===== config.mk =====
export PLATFORM = asap7
export DESIGN_NAME = mem_port_arbiter
export DESIGN_NICKNAME = d
export VERILOG_FILES = /design/src/rtl/mem_port_arbiter.sv
export SDC_FILE = /design/constraint.sdc
export NUM_CORES = 1
export LEC_CHECK = 0
export ABC_AREA = 1
export BUFFER_PORTS_ARGS = -buffer_cell BUFx2_ASAP7_75t_R
export CAP_MARGIN = 15
export CORE_MARGIN = 1
export CORE_UTILIZATION = 35
export CORNER = BC
export CTS_BUF_LIST = BUFx8_ASAP7_75t_R
export CTS_CLUSTER_SIZE = 25
export DETAILED_ROUTE_END_ITERATION = 10
export PLACE_DENSITY = 0.58
export REMOVE_ABC_BUFFERS = 1
export SETUP_SLACK_MARGIN = 20.0
export SYNTH_ARGS = -nofsm -noshare
export SYNTH_HDL_FRONTEND = slang
export SYNTH_SLANG_ARGS = --single-unit
export TNS_END_PERCENT = 50

===== constraint.sdc =====
# times in ps, capacitances in fF
create_clock -name clk -period 161 [get_ports clk]
set_input_delay 32.2 -clock clk [delete_from_list [all_inputs] [get_ports clk]]
set_output_delay 32.2 -clock clk [all_outputs]
set_load 2 [all_outputs]

===== src/rtl/mem_port_arbiter.sv =====
// Arbiter sharing one single-ported memory between instruction fetch and data load/store.
// Serialises accesses as IDLE -> ACCESS (MEM_LAT+1 cycles) -> RESP and stalls the waiting stages.
module mem_port_arbiter #(
    parameter int ADDR_W  = 32,
    parameter int DATA_W  = 32,
    parameter int MEM_LAT = 2
) (
    input  logic              clk,
    input  logic              reset,
    input  logic              if_req,
    input  logic [ADDR_W-1:0] if_addr,
    input  logic              if_kill,
    output logic              if_done,
    output logic [DATA_W-1:0] if_rdata,
    input  logic              dm_req,
    input  logic              dm_we,
    input  logic [ADDR_W-1:0] dm_addr,
    input  logic [DATA_W-1:0] dm_wdata,
    output logic              dm_done,
    output logic [DATA_W-1:0] dm_rdata,
    output logic              mem_req,
    output logic              mem_we,
    output logic [ADDR_W-1:0] mem_addr,
    output logic [DATA_W-1:0] mem_wdata,
    input  logic [DATA_W-1:0] mem_rdata,
    output logic              stall_if,
    output logic              stall_mem
);

    localparam logic [3:0] LAT = 4'(MEM_LAT);

    typedef enum logic [1:0] {
        IDLE   = 2'd0,
        ACCESS = 2'd1,
        RESP   = 2'd2
    } state_t;

    state_t            state_reg, state_next;
    logic              grant_data_reg;
    logic              last_data_reg;
    logic              kill_reg;
    logic              we_reg;
    logic [3:0]        cnt_reg;
    logic [ADDR_W-1:0] mem_addr_reg;
    logic [DATA_W-1:0] mem_wdata_reg;
    logic [DATA_W-1:0] if_rdata_reg;
    logic [DATA_W-1:0] dm_rdata_reg;

    logic any_req;
    logic grant_data;
    logic fetch_active;
    logic kill_now;
    logic capture;

    assign any_req      = if_req | dm_req;
    // Data has priority unless it won the previous grant and fetch is also waiting.
    assign grant_data   = dm_req & ~(if_req & last_data_reg);
    assign fetch_active = (state_reg != IDLE) & ~grant_data_reg;
    assign kill_now     = kill_reg | (fetch_active & if_kill);
    assign capture      = (state_reg == ACCESS) && (cnt_reg == 4'd0);

    always_comb begin
        state_next = state_reg;
        mem_req    = 1'b0;
        mem_we     = 1'b0;
        if_done    = 1'b0;
        dm_done    = 1'b0;
        case (state_reg)
            IDLE: begin
                if (any_req) state_next = ACCESS;
            end
            ACCESS: begin
                mem_req = (cnt_reg == LAT);
                mem_we  = (cnt_reg == LAT) & we_reg;
                if (cnt_reg == 4'd0) state_next = RESP;
            end
            RESP: begin
                // A kill arriving in the response cycle itself still swallows the pulse.
                if_done    = ~grant_data_reg & ~kill_reg & ~if_kill;
                dm_done    = grant_data_reg;
                state_next = IDLE;
            end
            default: state_next = IDLE;
        endcase
    end

    always_ff @(posedge clk) begin
        if (reset) begin
            state_reg      <= IDLE;
            grant_data_reg <= 1'b0;
            last_data_reg  <= 1'b0;
            kill_reg       <= 1'b0;
            we_reg         <= 1'b0;
            cnt_reg        <= 4'd0;
            mem_addr_reg   <= '0;
            mem_wdata_reg  <= '0;
            if_rdata_reg   <= '0;
            dm_rdata_reg   <= '0;
        end else begin
            state_reg <= state_next;
            case (state_reg)
                IDLE: begin
                    if (any_req) begin
                        grant_data_reg <= grant_data;
                        last_data_reg  <= grant_data;
                        cnt_reg        <= LAT;
                        mem_addr_reg   <= grant_data ? dm_addr : if_addr;
                        mem_wdata_reg  <= grant_data ? dm_wdata : '0;
                        we_reg         <= grant_data & dm_we;
                    end
                end
                ACCESS: begin
                    if (cnt_reg != 4'd0) cnt_reg <= cnt_reg - 4'd1;
                    if (capture) begin
                        if (grant_data_reg && !we_reg) dm_rdata_reg <= mem_rdata;
                        if (!grant_data_reg && !kill_now) if_rdata_reg <= mem_rdata;
                    end
                end
                default: ;
            endcase
            if (state_reg == RESP) kill_reg <= 1'b0;
            else if (fetch_active && if_kill) kill_reg <= 1'b1;
        end
    end

    assign mem_addr  = mem_addr_reg;
    assign mem_wdata = mem_wdata_reg;
    assign if_rdata  = if_rdata_reg;
    assign dm_rdata  = dm_rdata_reg;
    assign stall_if  = if_req & ~if_done;
    assign stall_mem = dm_req & ~dm_done;

endmodule


Yosys cells after proc, flatten, opt, wreduce, memory -nomap -nowiden

Cells that the tools add are included.

Add/subtract/negate cells: 1
Eq/ne operators: 6
Muxes and demuxes: 12
Bitwise operators: 18
Reduce and logical (&&, ||, !) cells: 18

Operators by type and width:

| kind                  | count |
|---|---|
| $mux W32              | 2 |
| $and A1 B1 Y1         | 10 |
| $reduce_and A3 Y1     | 3 |
| $mux W4               | 2 |
| $pmux W4 S2           | 1 |
| $not A1 Y1            | 6 |
| $eq A4 B2 Y1 const B  | 1 |
| $logic_and A1 B1 Y1   | 4 |
| $logic_not A4 Y1      | 1 |
| $mux W1               | 4 |
| $mux W2               | 2 |
| $ne A2 B1 Y1 const B  | 2 |
| $pmux W2 S2           | 1 |
| $reduce_and A2 Y1     | 2 |
| $reduce_bool A2 Y1    | 2 |
| $reduce_bool A4 Y1    | 1 |
| $sub A4 B1 Y4 const B | 1 |
| $logic_not A1 Y1      | 3 |
| $eq A2 B1 Y1 const B  | 1 |
| $eq A2 B2 Y1 const B  | 1 |
| $logic_not A2 Y1      | 1 |
| $ne A2 B2 Y1 const B  | 1 |
| $or A1 B1 Y1          | 2 |
| $reduce_or A2 Y1      | 1 |

Register bits: 137
Input bits: 134
Output and inout bits: 134
Logic and storage cells: 64

Longest topological paths before layout

Depth in word-level cells: 7
Mapped depth: 8
Depth with buffers taken out: 6

Worst setup path before layout

Ideal clock, no wire load.

Kind: register to register
From: reg state_reg[0]
To: reg mem_addr_reg[21], in the netlist mem_addr[21]
Library setup time: 15.3 ps
Data arrival time: 158.9 ps
Slack: -13.2 ps
Stages on the path, launching flop included: 8
Buffers on the path: 2
Clock period less this slack: 174.2 ps
Cells stage by stage: DFFHQNx1 NAND2x2 NOR2x1 INVx2 BUFx3 BUFx6f AOI21x1 AOI21x1

Longest elaborated chain between the ends: 2

Ends and longest elaborated chain:

| element                            | line | RTL |
|---|---|---|
| from (decl)                        | 38   | `state_t state_reg, state_next;` |
| from (signal assigned)             | 100  | `state_reg <= state_next;` |
| $logic_not A2 Y1                   | 101  | `case (state_reg)` |
| $reduce_and A2 Y1 (no source line) | --   |  |
| to (signal assigned)               | 107  | `mem_addr_reg <= grant_data ? dm_addr : if_addr;` |
| to (decl)                          | 44   | `logic [ADDR_W-1:0] mem_addr_reg;` |

Every way passes these cells.
A chain may end at the register's enable or synchronous reset.

Final worst setup path

From: reg state_reg[0]
To: reg if_rdata_reg[30], in the netlist if_rdata[30]

Longest elaborated chain between the ends: 7

Ends and longest elaborated chain:

| element                              | line | RTL |
|---|---|---|
| $reduce_bool A2 Y1                   | 58   | `assign fetch_active = (state_reg != IDLE) & ~grant_data_reg;` |
| $and A1 B1 Y1                        | 58   |  |
| $and A1 B1 Y1                        | 59   | `assign kill_now = kill_reg \| (fetch_active & if_kill);` |
| $or A1 B1 Y1                         | 59   |  |
| $logic_not A1 Y1                     | 116  | `if (!grant_data_reg && !kill_now) if_rdata_reg <= mem_rdata;` |
| $logic_and A1 B1 Y1                  | 116  |  |
| $reduce_and A3 Y1 (no source line) * | --   |  |
| to (signal assigned)                 | 116  |  |
| to (decl)                            | 46   | `logic [DATA_W-1:0] if_rdata_reg;` |

Every way passes the cells marked *; elsewhere a longest branch is shown, timed or not.

==> reports/metrics.csv <==
metric;value;unit
hold_class;in -> reg;
avgRoutedWirePerCell;1.867;um
finalMaxSlewViolations;0;
dp_hpwl;1.882;mm
num_vias;8327;
clock.fmax;4872;MHz
grt_pass1_vias;8492;
end_kind;flip-flop;
top_layer_used;M5;
slew-limit-headroom;76.38;%
synth_warnings;1;
grt_max_degree;48;
synthSimpleGateAreaFrac;23.03;%
final_nets;1396;
clk_latency;48;ps
dr.pass1.iters;4;
start_util;35.62;%
numCtsBuffers;17;
cp_max_fo;7;
rr_worst_depth;10;
syn_avg_cell_area;0.1258;sq um
finalSetupViolCount;143;
reg2reg_slack;-44;ps
ys_seq_area_share;39.51;%
r2r-end;if_rdata[30];
p_total;4.224;mW
clockBufferDepth;2;
syn-cell-area;101.1;sq um
place_congestion;0.5464;
fp.coreArea;283.8;sq um
ir_worst_vdd;8.806;mV
htreeDepth;4;
portBuffers;267;
grt.overflow.total;0;
vias_per_cell;5.952;
cap_violations;0;
grt_pass1_wl;4.157;mm
wl_m4;183;um
hold_viol_final;0;
die_w;19.00;um
skew;3.306;ps
ys_types;23;
critPathCapture;if_rdata[30];
rows;62;
clk_pin_slew;14;ps
synth_xor_area_share;0.1586;%
synth_comb_area_leader;compound AO/OA/AOI/OAI gates;
cts_root_buf;BUFx8;
synth_fa_ha_area_share;0;%
leakagePower;103.1;nW
die_h;19.00;um
synthToLayoutAreaGrowth;51.02;%
antenna_left;0;
regToRegStartpoint;state_reg[0];
synth_compound_area_share;26.34;%
cts.sinks;137;
tightest_slew;75.59;ps
drc;0;
critical_path_class;reg -> reg;
drt-total-wl;2.612;mm
die-area;360.8;sq um
finalCritPeriodShare;127.5;%
synth_seq_cells;137;
fin_area;152.7;sq um
layout-drive-gt1-share;50.82;%
placed_area;127.2;sq um
fin_ws;-44.24;ps
critPathLaunchType;flip-flop;
wl_m3;1.280;mm
rsz0062_at_grt;true;
track_usage;8.966;%
arrival;241;ps
drtIter0Drc;119;
tritoncts;built;
failed_checks;negative setup slack;
finalNonFillerCells;1399;
syn-instance-count;804;
wl_m2;972;um
fin_crit;205.2;ps
ios;268;
num_antenna_cells;0;
status;complete, but fails checks;
crit_start;state_reg[0];
required;197;ps
p_per_area;27670;nW/um^2
placedCellCount;1204;
routing by layer:
| metal | up-vias | GRT usage (%) |
|---|---|---|
| M1 | 3414 | - |
| M3 | 416 | 18.19 |
| M2 | 4306 | 18.70 |
| M6 | 0 | 0 |
| M7 | - | 0 |
| M4 | 191 | 3.009 |
| M5 | 0 | 4.002 |
cells in the final DEF, fill, tap and decap left out:
| master | synthesis | final |
|---|---|---|
| BUFx2 | 24 | 279 |
| BUFx3 | 26 | 146 |
| AOI21x1 | 135 | 135 |
| DFFHQNx1 | 137 | 134 |
| INVx1 | 140 | 111 |
| NAND2x1 | 104 | 69 |
| OAI21x1 | 66 | 66 |
| BUFx6f | 1 | 53 |
| NOR2x1 | 43 | 41 |
| NAND2x2 | 4 | 39 |
| INVx2 | 3 | 35 |
| NAND3x1 | 35 | 34 |
| AO21x1 | 33 | 33 |
| AND2x2 | 36 | 31 |
| BUFx8 | 0 | 17 |
| BUFx12f | 0 | 15 |
| AND2x4 | 0 | 5 |
| INVx5 | 0 | 5 |
| NOR2x2 | 2 | 4 |
| INVx6 | 0 | 3 |
| INVx3 | 1 | 3 |
| OA21x2 | 3 | 3 |
| INVx4 | 0 | 3 |
| DFFHQNx2 | 0 | 3 |
| NOR3x1 | 2 | 2 |
| AND3x1 | 2 | 2 |
| NAND3x2 | 1 | 2 |
| XOR2x2 | 1 | 1 |
| BUFx24 | 0 | 1 |
synth_stat cells:
| cell | count | share of area, % |
|---|---|---|
| AO21x1 | 33 | 2.9 |
| NOR3x1 | 2 | 0.32 |
| OAI21x1 | 66 | 7.6 |
| AOI21x1 | 135 | 16 |
| BUFx3 | 26 | 2.2 |
| NAND3x2 | 1 | 0.29 |
| AND2x2 | 36 | 3.1 |
| DFFHQNx1 | 137 | 40 |
| BUFx4 | 3 | 0.30 |
| NOR2x1 | 43 | 3.7 |
| BUFx4f | 2 | 0.23 |
| NAND3x1 | 35 | 5.6 |
| XOR2x2 | 1 | 0.16 |
| INVx1 | 140 | 6.1 |
| NOR2x2 | 2 | 0.29 |
| INVx2 | 3 | 0.17 |
| BUFx2 | 24 | 1.7 |
| BUFx6f | 1 | 0.14 |
| NAND2x1 | 104 | 9.0 |
| OA21x2 | 3 | 0.30 |
| AND3x1 | 2 | 0.17 |
| INVx3 | 1 | 0.072 |
| NAND2x2 | 4 | 0.58 |
critical path, cell delays in order, from the launching register on:
cell      delay (ps)
DFFHQNx2          44
BUFx3             18
BUFx6f            12
BUFx6f            12
NAND2x2            9
BUFx6f            13
AOI21x1           17
INVx3             21
BUFx6f            19
OAI21x1            9
AOI21x1            9
where the power goes:
| part | leakage, nW | switching [mW] | internal, mW |
|---|---|---|---|
| registers | 22.5 | 0.0586 | 1.48 |
| clock network | 3.52 | 0.568 | 0.530 |
| logic | 77.1 | 0.837 | 0.756 |
what timing repair did:
item,CTS,global route
pin swaps,60,6
setup buffers,18,2
cloned,15,0
endpoints found under the setup margin,270,271
resized for setup,269,13
hold buffers,128,0
hold endpoints to repair,97,0
area by class of cell:
| type | count | area (sq um) |
|---|---|---|
| repair buffers | 494 | 45.21 |
| well taps | 124 | 3.616 |
| inverters | 144 | 6.867 |
| fillers | 1488 | 131.1 |
| repair inverters | 1 | 0.1021 |
| flip-flops and latches | 137 | 39.99 |
| clock buffers | 17 | 2.974 |
| clock inverters | 15 | 1.268 |
| multi-input cells | 467 | 52.66 |
how the worst min path moves through the flow:
stage                       start            to  slack [ps]  depth (start not counted)
floorplan                   reset    cnt_reg[0]          27                          1
global placement      if_rdata[5]   if_rdata[5]          43                          3
detailed placement   if_rdata[11]  if_rdata[11]          44                          3
CTS                 mem_rdata[14]  dm_rdata[14]         0.2                          3
global route        mem_rdata[14]  dm_rdata[14]         0.4                          3
finish              mem_rdata[14]  dm_rdata[14]           3                          3
per-stage QoR:
stage          utilization [%]  hold slack [ps]  setup TNS [ps]  setup slack (ps)
2_1_floorplan                -            26.93          -17987            -167.2
3_3_place_gp             44.81            43.20          -738.6            -10.91
3_5_place_dp             44.81            43.90          -918.7            -11.66
4_1_cts                  53.56           0.2343           -5078            -47.12
5_1_grt                  53.80           0.3777           -6371            -52.94
6_report                 53.80            2.784           -5134            -44.24
cells by family after synthesis:
kind of cell,after synthesis
AND/OR/NAND/NOR,229
AO/OA/AOI/OAI,237
flip-flops,137
XOR/XNOR,1
buffers and inverters,200
Note: power is estimated with default switching activity, not from simulation.
